**config.mk**
```make
export PLATFORM = ihp-sg13g2
export DESIGN_NAME = hazard_stall_ctrl
export DESIGN_NICKNAME = d
export VERILOG_FILES = /design/src/rtl/pipe_ctrl_pkg.sv /design/src/rtl/load_use_detect.sv /design/src/rtl/hazard_stall_ctrl.sv
export SDC_FILE = /design/constraint.sdc
export NUM_CORES = 1
export LEC_CHECK = 0
export ABC_AREA = 1
export BUFFER_PORTS_ARGS = -buffer_cell sg13g2_buf_2
export CORE_UTILIZATION = 55
export CTS_CLUSTER_DIAMETER = 200
export CTS_CLUSTER_SIZE = 7
export DETAILED_ROUTE_END_ITERATION = 8
export MAX_ROUTING_LAYER = Metal4
export PLACE_DENSITY = 0.8
export SLEW_MARGIN = 10
export SYNTH_ARGS = -nofsm -noshare
export SYNTH_HDL_FRONTEND = slang
export SYNTH_SLANG_ARGS = --single-unit
```
**constraint.sdc**
```tcl
create_clock -name clk -period 3.6 [get_ports clk]
set_input_delay 0.36 -clock clk [delete_from_list [all_inputs] [get_ports clk]]
set_output_delay 0.36 -clock clk [all_outputs]
set_load 0.1 [all_outputs]
```
**src/rtl/pipe_ctrl_pkg.sv**
```systemverilog
// Shared types and widths for the pipeline sequencing logic: FSM states,
// register-address and counter widths, and the packed control-output bundle.
`timescale 1ns/1ps
package pipe_ctrl_pkg;

  localparam int REG_ADDR_W  = 5;
  localparam int STALL_CNT_W = 32;
  localparam int FLUSH_CNT_W = 3;   // holds FLUSH_EXTRA up to 7
  localparam int WAIT_CNT_W  = 16;  // holds WAIT_TIMEOUT up to 65535

  typedef enum logic [1:0] {
    RUN     = 2'd0,
    MEMWAIT = 2'd1,
    BFLUSH  = 2'd2
  } state_e;

  typedef struct packed {
    logic pc_write;
    logic if_id_write;
    logic id_exe_write;
    logic ctrl_flush;
    logic if_flush;
  } ctrl_out_t;

  // Field order: pc_write, if_id_write, id_exe_write, ctrl_flush, if_flush.
  localparam ctrl_out_t CTRL_RUN      = 5'b111_00;
  localparam ctrl_out_t CTRL_FREEZE   = 5'b000_00;
  localparam ctrl_out_t CTRL_BRANCH   = 5'b111_11;
  localparam ctrl_out_t CTRL_LOAD_USE = 5'b001_10;
  localparam ctrl_out_t CTRL_RESET    = 5'b000_11;

endpackage

```
**src/rtl/load_use_detect.sv**
```systemverilog
// Combinational load-use comparator: a load in EXE whose destination is read
// by the instruction in decode. x0 never creates a dependency.
`timescale 1ns/1ps
module load_use_detect
  import pipe_ctrl_pkg::*;
(
  input  logic                  ex_mem_read,
  input  logic [REG_ADDR_W-1:0] ex_rd_addr,
  input  logic [REG_ADDR_W-1:0] id_rs1_addr,
  input  logic [REG_ADDR_W-1:0] id_rs2_addr,
  input  logic                  id_use_rs1,
  input  logic                  id_use_rs2,
  output logic                  lu
);

  logic rs1_hit;
  logic rs2_hit;

  assign rs1_hit = id_use_rs1 && (id_rs1_addr == ex_rd_addr);
  assign rs2_hit = id_use_rs2 && (id_rs2_addr == ex_rd_addr);
  assign lu      = ex_mem_read && (ex_rd_addr != '0) && (rs1_hit || rs2_hit);

endmodule

```
**src/rtl/hazard_stall_ctrl.sv**
```systemverilog
// Pipeline sequencing controller: load-use bubbles, taken-branch flushes and
// data-memory freezes with a sticky watchdog, plus a saturating stall counter.
`timescale 1ns/1ps
module hazard_stall_ctrl
  import pipe_ctrl_pkg::*;
#(
  parameter int unsigned FLUSH_EXTRA  = 1,
  parameter int unsigned WAIT_TIMEOUT = 255
) (
  input  logic                   clk,
  input  logic                   rst,
  input  logic                   ex_mem_read,
  input  logic [REG_ADDR_W-1:0]  ex_rd_addr,
  input  logic [REG_ADDR_W-1:0]  id_rs1_addr,
  input  logic [REG_ADDR_W-1:0]  id_rs2_addr,
  input  logic                   id_use_rs1,
  input  logic                   id_use_rs2,
  input  logic                   ex_branch_taken,
  input  logic                   mem_req,
  input  logic                   mem_ready,
  output logic                   pc_write,
  output logic                   if_id_write,
  output logic                   id_exe_write,
  output logic                   ctrl_flush,
  output logic                   if_flush,
  output logic [STALL_CNT_W-1:0] stall_cnt,
  output logic                   mem_timeout
);

  localparam logic [FLUSH_CNT_W-1:0] FLUSH_INIT = FLUSH_CNT_W'(FLUSH_EXTRA);
  localparam logic [WAIT_CNT_W-1:0]  WAIT_MAX   = WAIT_CNT_W'(WAIT_TIMEOUT);

  state_e                 state_q, state_d;
  state_e                 ret_state_q, ret_state_d;
  state_e                 eff_state;
  logic [FLUSH_CNT_W-1:0] flush_cnt_q, flush_cnt_d;
  logic [WAIT_CNT_W-1:0]  wait_cnt_q, wait_cnt_d;
  logic [STALL_CNT_W-1:0] stall_cnt_q, stall_cnt_d;
  logic                   timeout_q, timeout_d;
  logic                   lu;
  logic                   ms;
  ctrl_out_t              ctrl;

  load_use_detect u_load_use_detect (
    .ex_mem_read (ex_mem_read),
    .ex_rd_addr  (ex_rd_addr),
    .id_rs1_addr (id_rs1_addr),
    .id_rs2_addr (id_rs2_addr),
    .id_use_rs1  (id_use_rs1),
    .id_use_rs2  (id_use_rs2),
    .lu          (lu)
  );

  assign ms = mem_req & ~mem_ready;

  // NOTE: every variable written here gets a default first, so no latches are inferred.
  always_comb begin
    state_d     = state_q;
    ret_state_d = ret_state_q;
    flush_cnt_d = flush_cnt_q;
    wait_cnt_d  = '0;
    timeout_d   = timeout_q;
    stall_cnt_d = stall_cnt_q;
    ctrl        = CTRL_RUN;

    // Release from a freeze applies the interrupted state's rules in the same cycle.
    eff_state = (state_q == MEMWAIT && mem_ready) ? ret_state_q : state_q;

    unique case (eff_state)
      MEMWAIT: begin
        ctrl       = CTRL_FREEZE;
        wait_cnt_d = (wait_cnt_q == WAIT_MAX) ? wait_cnt_q : wait_cnt_q + WAIT_CNT_W'(1);
      end
      BFLUSH: begin
        if (ms) begin
          // Flush count is left untouched so the flush resumes after the freeze.
          ctrl        = CTRL_FREEZE;
          state_d     = MEMWAIT;
          ret_state_d = BFLUSH;
          wait_cnt_d  = WAIT_CNT_W'(1);
        end else begin
          ctrl        = CTRL_BRANCH;
          flush_cnt_d = flush_cnt_q - FLUSH_CNT_W'(1);
          state_d     = (flush_cnt_q == FLUSH_CNT_W'(1)) ? RUN : BFLUSH;
        end
      end
      default: begin
        state_d = RUN;
        if (ms) begin
          ctrl        = CTRL_FREEZE;
          state_d     = MEMWAIT;
          ret_state_d = RUN;
          wait_cnt_d  = WAIT_CNT_W'(1);
        end else if (ex_branch_taken) begin
          ctrl = CTRL_BRANCH;
          if (FLUSH_EXTRA > 0) begin
            state_d     = BFLUSH;
            flush_cnt_d = FLUSH_INIT;
          end
        end else if (lu) begin
          ctrl = CTRL_LOAD_USE;
        end
      end
    endcase

    if (wait_cnt_d == WAIT_MAX) timeout_d = 1'b1;

    // Reset forces the safe output pattern immediately, independent of the clock.
    if (!rst) ctrl = CTRL_RESET;

    if (!ctrl.pc_write && (stall_cnt_q != '1)) stall_cnt_d = stall_cnt_q + STALL_CNT_W'(1);
  end

  // NOTE: sequential state uses non-blocking assignments so every flop samples pre-edge values.
  always_ff @(posedge clk or negedge rst) begin
    if (!rst) begin
      state_q     <= RUN;
      ret_state_q <= RUN;
      flush_cnt_q <= '0;
      wait_cnt_q  <= '0;
      stall_cnt_q <= '0;
      timeout_q   <= 1'b0;
    end else begin
      state_q     <= state_d;
      ret_state_q <= ret_state_d;
      flush_cnt_q <= flush_cnt_d;
      wait_cnt_q  <= wait_cnt_d;
      stall_cnt_q <= stall_cnt_d;
      timeout_q   <= timeout_d;
    end
  end

  assign pc_write     = ctrl.pc_write;
  assign if_id_write  = ctrl.if_id_write;
  assign id_exe_write = ctrl.id_exe_write;
  assign ctrl_flush   = ctrl.ctrl_flush;
  assign if_flush     = ctrl.if_flush;
  assign stall_cnt    = stall_cnt_q;
  assign mem_timeout  = timeout_q;

endmodule
```
==> results of run 1 <==
-- worst max-delay path, cell delays in order, from the launching register on --
cell and delay (ps):
sg13g2_dfrbpq_1 260, sg13g2_nand2_2 90, sg13g2_nor3_2 90, sg13g2_nand3_1 150, sg13g2_nor3_2 110, sg13g2_nand4_1 200, sg13g2_nor3_2 140, sg13g2_nand4_1 230
sg13g2_nor3_2 140, sg13g2_nand3_1 280, sg13g2_nand2_2 140, sg13g2_buf_1 160, sg13g2_buf_1 190, sg13g2_xnor2_1 120
-- sequential cells by signal, indices dropped and copies added, names as in the netlist --
register / cells
flush_cnt_q: 3
mem_timeout: 1
ret_state_q: 1
stall_cnt: 32
state_q: 2
wait_cnt_q: 16
-- layout make-up --
type                       count  area (um2)  area share [%]
clock inverter                 1        5.44          0.0867
sequential                    55        2690            42.9
inverter                      56         305            4.86
clock buffer                   9         131            2.08
multi-input combinational    269        2470            39.4
timing repair buffer          77         668            10.6
-- cells by family after synthesis --
group | Yosys count
buffers and inverters | 63
AND/OR/NAND/NOR | 202
flip-flops | 55
AO/OA/AOI/OAI | 41
XOR/XNOR | 26
-- where the power goes --
part / internal [mW] / switching, mW
registers: 0.905 / 0.0365
logic: 0.0900 / 0.268
clock network: 0.0932 / 0.126
total: 1.09 / 0.430
-- final timing paths --
kind	cells after the start	end	slack (ps)
max	13	stall_cnt[0]	1160
min	1	mem_timeout	290
max reg2reg	13	stall_cnt[0]	1160
min reg2reg	1	mem_timeout	290
max in group asynchronous	5	wait_cnt_q[5]	2370
min in group asynchronous	2	stall_cnt[13]	590
-- placed cells by master, fill, tap and decap left out, drive strengths merged --
cell type and n:
nand2 88, buf 86, inv 57, dfrbpq 55
nor2 38, xnor2 22, a21oi 22, nand3 20
nor3 20, nor2b 16, o21ai 12, nand4 10
nand2b 5, a22oi 4, xor2 4, and2 3
nor4 2, a21o 2, a221oi 1
-- routing by layer --
| metal | GRT usage (%) | part of all wire, % | vias up |
|---|---|---|---|
| Metal1 | - | - | 1436 |
| Metal2 | 19.3 | 55 | 1200 |
| Metal3 | 11.3 | 43 | 46 |
| Metal4 | 0 | 2.3 | 0 |
| Metal5 | - | 0 | - |
==> results.md, run 1 <==
Finish:
- The share of post-route cells with drive strength above 1 is 17.6%.
- Once layout is complete, the utilization of the core stands at 64.0%.
- For this run, the post-layout net count is 491.
- Fill cells in the final layout number 493.
- From synthesis to final layout, the design area changed by 12.9%.
- After the flow finishes, the layout carries non-filler instances totaling 467.
- The repair_antennas step left the layout with diodes totalling 0.
- The design area is 6280 um2.

Timing:
- The count of final setup violators is 0.
- The actual slew at the worst max-slew pin is 297 ps.
- The smallest clock period supported by the final layout is computed as 2440 ps.
- The final hold slack is 292 ps.
- Headroom to the max-slew limit came out at 88.2%.
- Setup repair after global routing left no endpoint under its margin.
- The worst setup slack after layout is 1160 ps.
- The max-fanout violation count is 0.
- Summed over all failing endpoints, the final setup total negative slack is 0 ps.
- The max-slew violation count is 0.
- Dividing the final minimum period by the clock period gives 67.8%.
- The total count of hold-check failures in the final report is 0.
- Across the routed clock network, the largest skew measured is 7.85 ps.
- Derived from the worst setup path, the maximum achievable clock frequency is 410 MHz.

Synth:
- After Yosys synthesis, XOR and XNOR cells account for 6.78% of the synthesized area.
- After synthesis the cells add up to 5560 um2.
- The share of synthesized cell area in and, or, nand and nor gates is 30.7%.
- For this run, the number of Yosys warnings is 1.
- Counting flops and latches in the post-synthesis netlist gives 55.
- The most used flip-flop cell after synthesis is sg13g2_dfrbpq_1.
- The largest total area in the synthesized netlist belongs to sg13g2_dfrbpq_1.
- The sequential fraction of the synthesis area is 48.4%.
- Counting instances in the post-synthesis netlist gives the leading cell types as sg13g2_nand2_1, sg13g2_inv_1, sg13g2_dfrbpq_1, sg13g2_nor2_1.
- Synthesis produced 387 cells.
- Among all cell types in the netlist, the one instantiated most often is sg13g2_nand2_1.
- The synthesized design devotes to its leading area cell type 48.4% of total area.
- The post-synthesis average cell area is 14.4 um2.
- The count of different cell masters after synthesis is 24.
- The mux cell area share after synthesis is 0%.
- The complex-gate fraction of the synthesized area is 7.04%.
- The dominant combinational cell family by area after synthesis is simple AND/OR/NAND/NOR gates.
- The number of nets handed over by synthesis was 410.
- After synthesis, the cell types taking the most area are sg13g2_dfrbpq_1, sg13g2_nand2_1, sg13g2_xnor2_1.

Routing:
- In the final routing, the length of wire on Metal2 measures 5330 um.
- The first routing iteration left 221 violations.
- Summed over all nets, wire length on Metal4 after detailed routing comes to 224 um.
- In the routed design, unresolved DRC markers number 0.
- The number of nets with antenna violations after routing is 0.
- Before antenna repair, the detailed router went through 4 iterations.
- The routed layout has 2682 vias.
- In the routed layout, each cell is associated on average with a via count of 5.74.
- Summed over all nets, wire length on Metal3 after detailed routing comes to 4220 um.
- The routed wire length per instance is 20.9 um.
- Summed over all layers, the routed wires come to 9780 um.

GRT:
- Global routing consumed, over all layers together, 10.3% of the routing resources.
- The global-route wire length before repair is 15800 um.
- The number of global-route vias before repair is 2677.
- Entering global routing, the biggest net connects 9 pins.
- The leftover overflow at the end of global routing is 0.
- The initial antenna violation count is 0.

Die:
- 61 I/O pins were placed.
- The standard cell core area is 9810 um2.
- The x dimension of the die is 136 um.
- The floorplan step set the die height to 136 um.
- The die outline area is 18400 um2.
- The number of well taps is 0.
- In this run the core area contains 26 standard-cell rows.
- The effective utilization at floorplan is 56.7%.

CTS:
- Post-CTS timing repair inserted 0 buffers for setup.
- The clock tree root buffer cell is sg13g2_buf_4.
- The number of clock buffers inserted by TritonCTS is 9.
- The insertion delay to the later sink of the worst-skew pair is 230 ps.
- The number of sinks driven by the clock tree is 55.
- The number of buffers inserted for hold repair after clock tree synthesis is 0.
- The number of buffers on the longest clock path is 2.
- The clock tree synthesis step divided the H-tree into 3 levels.
- TritonCTS built the clock tree.
- The number of gates resized after CTS was 0.
- Clock-pin slew was measured on the worst setup and hold paths at 50 ps.

Place:
- The HPWL after detailed placement is 7910 um.
- The final RePlAce weighted congestion is 0.722.
- The count of buffers from port buffering is 60.
- After detailed placement, the total cell area comes to 6140 um2.
- The worst slack at placement is 1170 ps.
- After detailed placement, the design holds a cell count of 457.

Power and ir drop:
- The maximum vdd drop is 0.00246 V.
- Dividing total power by cell area gives a power density of 242 nW/um2.
- Summing internal, switching and leakage power gives 1.52 mW.
- The static power due to leakage is 252 nW.

Run:
- Max-cap violations in this run came to 0.

Hold path:
- The min-delay analysis places its worst path in the category register to register.
- The worst hold path begins at mem_timeout.

Worst setup path:
- At the worst endpoint, the arrival time is 2540 ps.
- The worst setup path is of the register to register kind.
- STA puts the critical path data required time at 3700 ps.
- The kind of launch point of the worst setup path is a register.
- The worst setup path is captured at a register.
- The startpoint of the most critical setup path is stall_cnt[0].
- The maximum fanout count along the critical path is 8.
- The start of the worst register-to-register path is stall_cnt[0].

Outcome:
- The flow ran to the end, and the final reports show no timing, DRC or antenna violations.
No activity file was read; power rests on OpenSTA's default activity.
==> inputs of run 2 (changes only) <==
Clock period 3.6 ns to 2.5 ns, I/O delays scaled along.
==> run 2 against run 1 <==
Net effect:
- clock power up 43%
- first-iteration DRC count shrank 8.6%
- setup slack got worse by 880 ps
- critical endpoint is now stall_cnt[4]
- core utilization up 0.13 points
- register-to-register slack got worse by 880 ps
- non-clock buffer count rose by 1
==> results.md, run 2 (synthesis results as in run 1) <==
Routing:
- Detailed routing placed a total of 4240 um of wire on Metal3.
- Detailed routing inserted a total of 2666 vias.
- The routed wire length per instance is 21.8 um.
- The detailed-routing wirelength on Metal2 is 5580 um.
- The number of violations reported at the end of detailed-routing iteration 0 is 202.
- The number of nets with antenna violations after routing is 0.
- The length of the first detailed-routing pass in iterations is 4.
- The number of vias per cell after detailed routing is 5.70.
- After detailed routing, the total wire length is 10200 um.
- Summed over all nets, wire length on Metal4 after detailed routing comes to 354 um.
- The total DRC errors in the routed layout is 0.

CTS:
- In this run the post-CTS setup repair buffer count came out at 0.
- The number of clock buffers inserted by TritonCTS is 9.
- The CTS tree is done.
- The number of buffers inserted for hold repair after clock tree synthesis is 0.
- The number of buffers on the longest clock path is 2.
- The insertion delay to the later sink of the worst-skew pair is 230 ps.
- The clock-pin slew reported for the worst setup and hold paths after clock tree synthesis is 50 ps.
- The tree built by TritonCTS fans out to 55 sinks.
- CTS placed an instance of sg13g2_buf_4 at the clock tree root.
- The count of cells resized by post-cts repair is 0.
- CTS built an H-tree with a depth of 3.

Worst setup path:
- By startpoint and endpoint, the worst setup path is classified as register to register.
- STA puts the critical path data required time at 2620 ps.
- The kind of launch point of the worst setup path is a register.
- The endpoint kind of the worst setup timing path is a register.
- Along the worst path, the maximum fanout reaches 8.
- The arrival time at the worst endpoint is 2340 ps.

GRT:
- The number of global-route vias before repair is 2700.
- The aggregate global-route resource usage is 11.0%.
- The global-route wire length before repair is 16500 um.
- After global routing the overflow that remains totals 0.
- The largest net degree at the start of global routing is 9.
- The initial antenna violation count is 0.

Place:
- The final RePlAce weighted congestion is 0.733.
- Summed over all nets, the half-perimeter wirelength after detailed placement is 8080 um.
- The worst slack at placement is 346 ps.
- During placement, the flow inserted port buffers numbering 60.

Finish:
- The library cells used most frequently in the layout, excluding fill and tap cells, are sg13g2_nand2_1, sg13g2_buf_2, sg13g2_inv_1.
- The number of flip-flops under the largest register name is 32.
- The final layout contains 492 nets.
- In the final layout, the share of cells above drive strength 1 is 17.9%.
- The diode insertion count for antenna repair is 0.
- The area growth from synthesis to final layout is 13.1%.
- The most frequent standard cell in the layout excluding fill and tap cells is sg13g2_nand2_1.

Run:
- The count of maximum capacitance violations is 0.

Die:
- 61 I/O pins were placed.
- The number of well taps is 0.
- Measured along the x axis, the die boundary spans 136 um.
- The standard cell core area is 9810 um2.
- The effective utilization at floorplan is 56.7%.
- The placement row count is 26.
- The die outline area is 18400 um2.
- From bottom edge to top edge, the die measures 136 um.

Timing:
- Once routing completed, OpenROAD measured the worst setup slack at 283 ps.
- The max-slew violation count was 0.
- For the finished layout, the period the worst path requires is 2220 ps.
- At the pin with the least slew margin, the transition time is 333 ps.
- The maximum achievable frequency is 451 MHz.
- The total count of hold-check failures in the final report came to 0.
- The max-fanout violation count is 0.
- Setup violations remaining at the end of the flow were counted as 0.
- Across the routed clock network, the largest skew measured is 5.26 ps.
- Setup repair after global routing left no endpoint under its margin.
- Measured against its own limit, the worst slew margin works out to 86.7%.
- The fraction of the cycle the final worst path needs is 88.7%.
- The setup total negative slack is 0 ps.

Power and ir drop:
- The worst-case IR drop observed on VDD is 0.00511 V.
- The switching power as a share of total power is 28.6%.
- Sequential cells account for 61.9% of the total power.
- The internal power is 1.57 mW.
- For this design the ratio of total power to cell area is 349 nW/um2.
- For this design the total switching power over the nets is 629 uW.
- Summed over all cells, the static leakage comes to 246 nW.
- The power share of the clock group is 14.3%.
- The share of total power in combinational logic is 23.8%.

Hold path:
- The worst min-delay path class is input pin to register.

Outcome:
- The run finished with clean final reports.
## run 2: changes by cell type in the layout (fill, tap and decap cells not counted)
cell and change:
sg13g2_nor2_2 +1, sg13g2_buf_2 +1, sg13g2_nor2_1 -1
## run 2: path summary, 6_finish.rpt
kind	startpoint	endpoint	slack, ps	cells past startpoint
hold / removal	mem_req	ret_state_q[1]	250	3
setup reg to reg	stall_cnt[0]	stall_cnt[4]	280	12
max in group asynchronous	rst	mem_timeout	1250	5
min in group asynchronous	rst	stall_cnt[7]	450	2
hold reg to reg	mem_timeout	mem_timeout	290	1
setup / recovery	stall_cnt[0]	stall_cnt[4]	280	12
## run 2: worst max-delay path, cell delays in order (launching register included)
cell and delay, ps:
sg13g2_dfrbpq_1 260, sg13g2_nand3_1 170, sg13g2_nor3_2 170, sg13g2_nand4_1 180, sg13g2_nor3_1 150, sg13g2_nand4_1 230, sg13g2_nor3_2 180, sg13g2_nand4_1 220
sg13g2_nor3_2 140, sg13g2_nor2_2 110, sg13g2_buf_1 170, sg13g2_nand2_1 70, sg13g2_nand2_1 50
## run 2: layout make-up
cell class                      count  area, um2
Fill cell                         519       3520
Clock buffer                        9        131
Multi-Input combinational cell    269       2480
Timing Repair Buffer               78        677
Sequential cell                    55       2690
Inverter                           56        305
Clock inverter                      1       5.44
## run 2: power groups by stage
| stage | logic, mW | clock network [mW] | registers [mW] |
|---|---|---|---|
| 2_1_floorplan | 0.270 | 0 | 1.50 |
| 3_3_place_gp | 0.510 | 0 | 1.37 |
| 3_5_place_dp | 0.518 | 0 | 1.38 |
| 4_1_cts | 0.526 | 0.326 | 1.36 |
| 5_1_grt | 0.568 | 0.359 | 1.37 |
| 6_report | 0.524 | 0.314 | 1.36 |
## run 2: stage by stage
| stage | area [um2] | power (mW) | util, % | hold WS (ps) | std cells |
|---|---|---|---|---|---|
| floorplan | 5570 | 1.77 | - | 270 | 387 |
| global placement | 6150 | 1.88 | 62.7 | 277 | 458 |
| detailed placement | 6150 | 1.89 | 62.7 | 276 | 458 |
| CTS | 6290 | 2.21 | 64.1 | 234 | 468 |
| global route | 6290 | 2.29 | 64.1 | 246 | 468 |
| finish | 6290 | 2.20 | 64.1 | 252 | 468 |
## run 2: routing by layer
layer	share of wire [%]	vias to the layer above	GRT usage, %
Metal2	55	1170	21.5
Metal1	-	1441	-
Metal4	3.5	0	0.180
Metal3	42	55	11.3
Metal5	0	-	-
==> inputs of run 3 (changes only) <==
Settings changed: CORE_UTILIZATION 55 to 45, PLACE_DENSITY 0.8 to 0.67.
==> run 3 against run 2 <==
Net effect:
- worst hold slack got worse by 3.9 ps
- critical path type unchanged
- clock-buffer cell count unchanged
- clock skew increased by 3.0 ps
- sequential power about the same
- setup slack got worse by 12 ps
- die area increased by 16%
- sequential cell count unchanged
- highest routed layer unchanged
- largest power group unchanged
- final area increased by 0.23%
==> results.md, run 3 (synthesis results as in run 1) <==
Finish:
- The combined area of the multi-input logic cells is 2480 um2.
- Leaving out fill and tap cells, the most frequent cells in the layout are sg13g2_nand2_1, sg13g2_buf_2, sg13g2_inv_1.
- After routing the design area is 6310 um2.
- Registers take 2690 um2.
- The number of antenna diodes in the final layout is 0.
- The share of post-route cells with drive strength above 1 is 17.9%.
- The register with the most flip-flops in the layout has 32 of them.
- After the last flow step, the layout net total stands at 494.
- The area growth from synthesis to final layout is 13.3%.
- The number of fill cells is 730.
- Leaving out fill and tap cells, the most frequent cell in the layout is sg13g2_nand2_1.

CTS:
- The H-tree depth reported by CTS is 3.
- After clock tree synthesis, the flow added hold-fix buffers numbering 0.
- The post-CTS setup buffer count is 0.
- Counting every sink on the clock net gives 55.
- The count of cells resized by post-cts repair is 0.
- After clock tree synthesis, the clock-pin slew on the worst setup and hold paths is 50 ps.
- The cell sitting at the root of the clock tree is a sg13g2_buf_4.
- The CTS tree is done.
- The insertion delay to the later sink of the worst-skew pair is 230 ps.
- In this run, CTS created clock tree buffers numbering 9.
- The clock passes through at most 2 buffers.

Worst setup path:
- The worst setup path is launched from a register.
- The worst setup path is of the register to register kind.
- Measured in cells, the most critical reg-to-reg path has a length of 13.
- Along the worst path, the maximum fanout reaches 8.
- STA classifies the critical path endpoint as a register.
- The arrival time at the worst endpoint is 2340 ps.
- The worst path required time is 2620 ps.

Timing:
- The total count of hold-check failures in the final report is 0.
- Counting I/O delays and the setup requirement, the final critical path takes 2230 ps.
- Adding up every negative setup slack in the final design gives 0 ps.
- The clock skew after layout is 8.22 ps.
- The fraction of the cycle the final worst path needs is 89.2%.
- Setup repair after global routing left no endpoint under its margin.
- Setup violations remaining at the end of the flow were counted as 0.
- In this run the tightest slew margin relative to its limit is 89.4%.
- The actual slew at the worst max-slew pin is 267 ps.
- The max-fanout violation count is 0.
- The max-slew violation count is 0.
- Timing would allow up to 449 MHz.

Die:
- The number of well taps is 0.
- The floorplan has 29 rows.
- The region available for standard cell placement spans 12200 um2.
- The effective utilization at floorplan is 45.8%.
- Measured along the x axis, the die boundary spans 146 um.
- The overall die height is 146 um.
- The die outline area is 21400 um2.
- The number of placed I/O pins is 61.

GRT:
- The number of global-route vias before repair is 2827.
- The first global-routing pass estimated 16600 um of wire.
- The largest net degree at the start of global routing is 9.
- The leftover overflow at the end of global routing is 0.
- The initial antenna violation count is 0.
- The aggregate global-route resource usage is 9.16%.

Place:
- The count of buffers added on input and output ports is 60.
- Summing all placed instances gives a cell area of 6170 um2.
- The final RePlAce weighted congestion is 0.727.
- The wire-length estimate of the detail-placed layout is 7890 um.

Power and ir drop:
- The cell area power density is 347 nW/um2.
- VDD sags by at most 0.00982 V.
- The static power due to leakage is 387 nW.
- The total power is 2.19 mW.

Routing:
- The number of vias per cell after detailed routing is 5.62.
- The detail route stage leaves a number of antenna-violating nets equal to 0.
- The aggregate routed wire length is 9810 um.
- The first detailed-routing pass ran for 4 iterations.
- Dividing the detail-routed wire length by the instance count gives 20.9 um.
- The total DRC errors in the routed layout is 0.
- The detailed router finished its first iteration with 91 violations.
- The total via count after detailed routing is 2641.

Run:
- Across the run, the number of max-cap violations was 0.

Outcome:
- The run finished with clean final reports.

Hold path:
- The worst min-delay path class is input pin to async pin.
## run 3: cell types whose count changed in the layout (fill, tap and decap cells not counted), sizes merged
cell / before / now
buf: 87 / 89
## run 3: report_power, final
part / internal, mW / switching [mW]
Sequential: 1.30 / 0.0519
Clock: 0.134 / 0.182
Combinational: 0.133 / 0.384
Total: 1.57 / 0.619
## run 3: per-layer routing
metal | vias up | share of wire (%) | routed length (um) | track usage (%)
Metal5 | - | 0 | 0 | -
Metal4 | 0 | 0.64 | 63 | 0
Metal3 | 13 | 46 | 4490 | 10.6
Metal2 | 1190 | 54 | 5250 | 16.5
Metal1 | 1438 | - | - | -
## run 3: cell type report
type | count | area share, %
flip-flops and latches | 55 | 42.7
multi-input cells | 269 | 39.3
repair buffers | 80 | 11.0
inverters | 56 | 4.83
clock buffers | 9 | 2.07
clock inverters | 1 | 0.0863
## run 3: worst max-delay path, stage by stage, from the launching register on
cell,delay (ps)
sg13g2_dfrbpq_1,260
sg13g2_nand2_2,90
sg13g2_nor3_2,90
sg13g2_nand3_1,160
sg13g2_nor3_2,120
sg13g2_nand4_1,210
sg13g2_nor3_2,160
sg13g2_nand4_1,240
sg13g2_nor3_2,150
sg13g2_nand3_1,140
sg13g2_buf_1,150
sg13g2_buf_1,160
sg13g2_nand2_1,80
sg13g2_nor2b_1,100
## run 3: path summary, 6_finish.rpt
path	from	end	slack, ps
max reg2reg	stall_cnt[0]	stall_cnt[6]	270
min	rst	stall_cnt[6]	250
max	stall_cnt[0]	stall_cnt[6]	270
min reg2reg	mem_timeout	mem_timeout	290
max in group asynchronous	rst	wait_cnt_q[3]	1710
min in group clk	mem_req	ret_state_q[1]	250
## run 3: stage by stage
stage | hold WS [ps] | utilization (%) | std cells | setup slack, ps
after floorplan | 270 | - | 387 | 56.0
after global routing | 247 | 51.9 | 470 | 32.2
after global placement | 275 | 50.8 | 460 | 366
after detailed placement | 276 | 50.8 | 460 | 294
final | 248 | 51.9 | 470 | 271
after CTS | 235 | 51.9 | 470 | 264
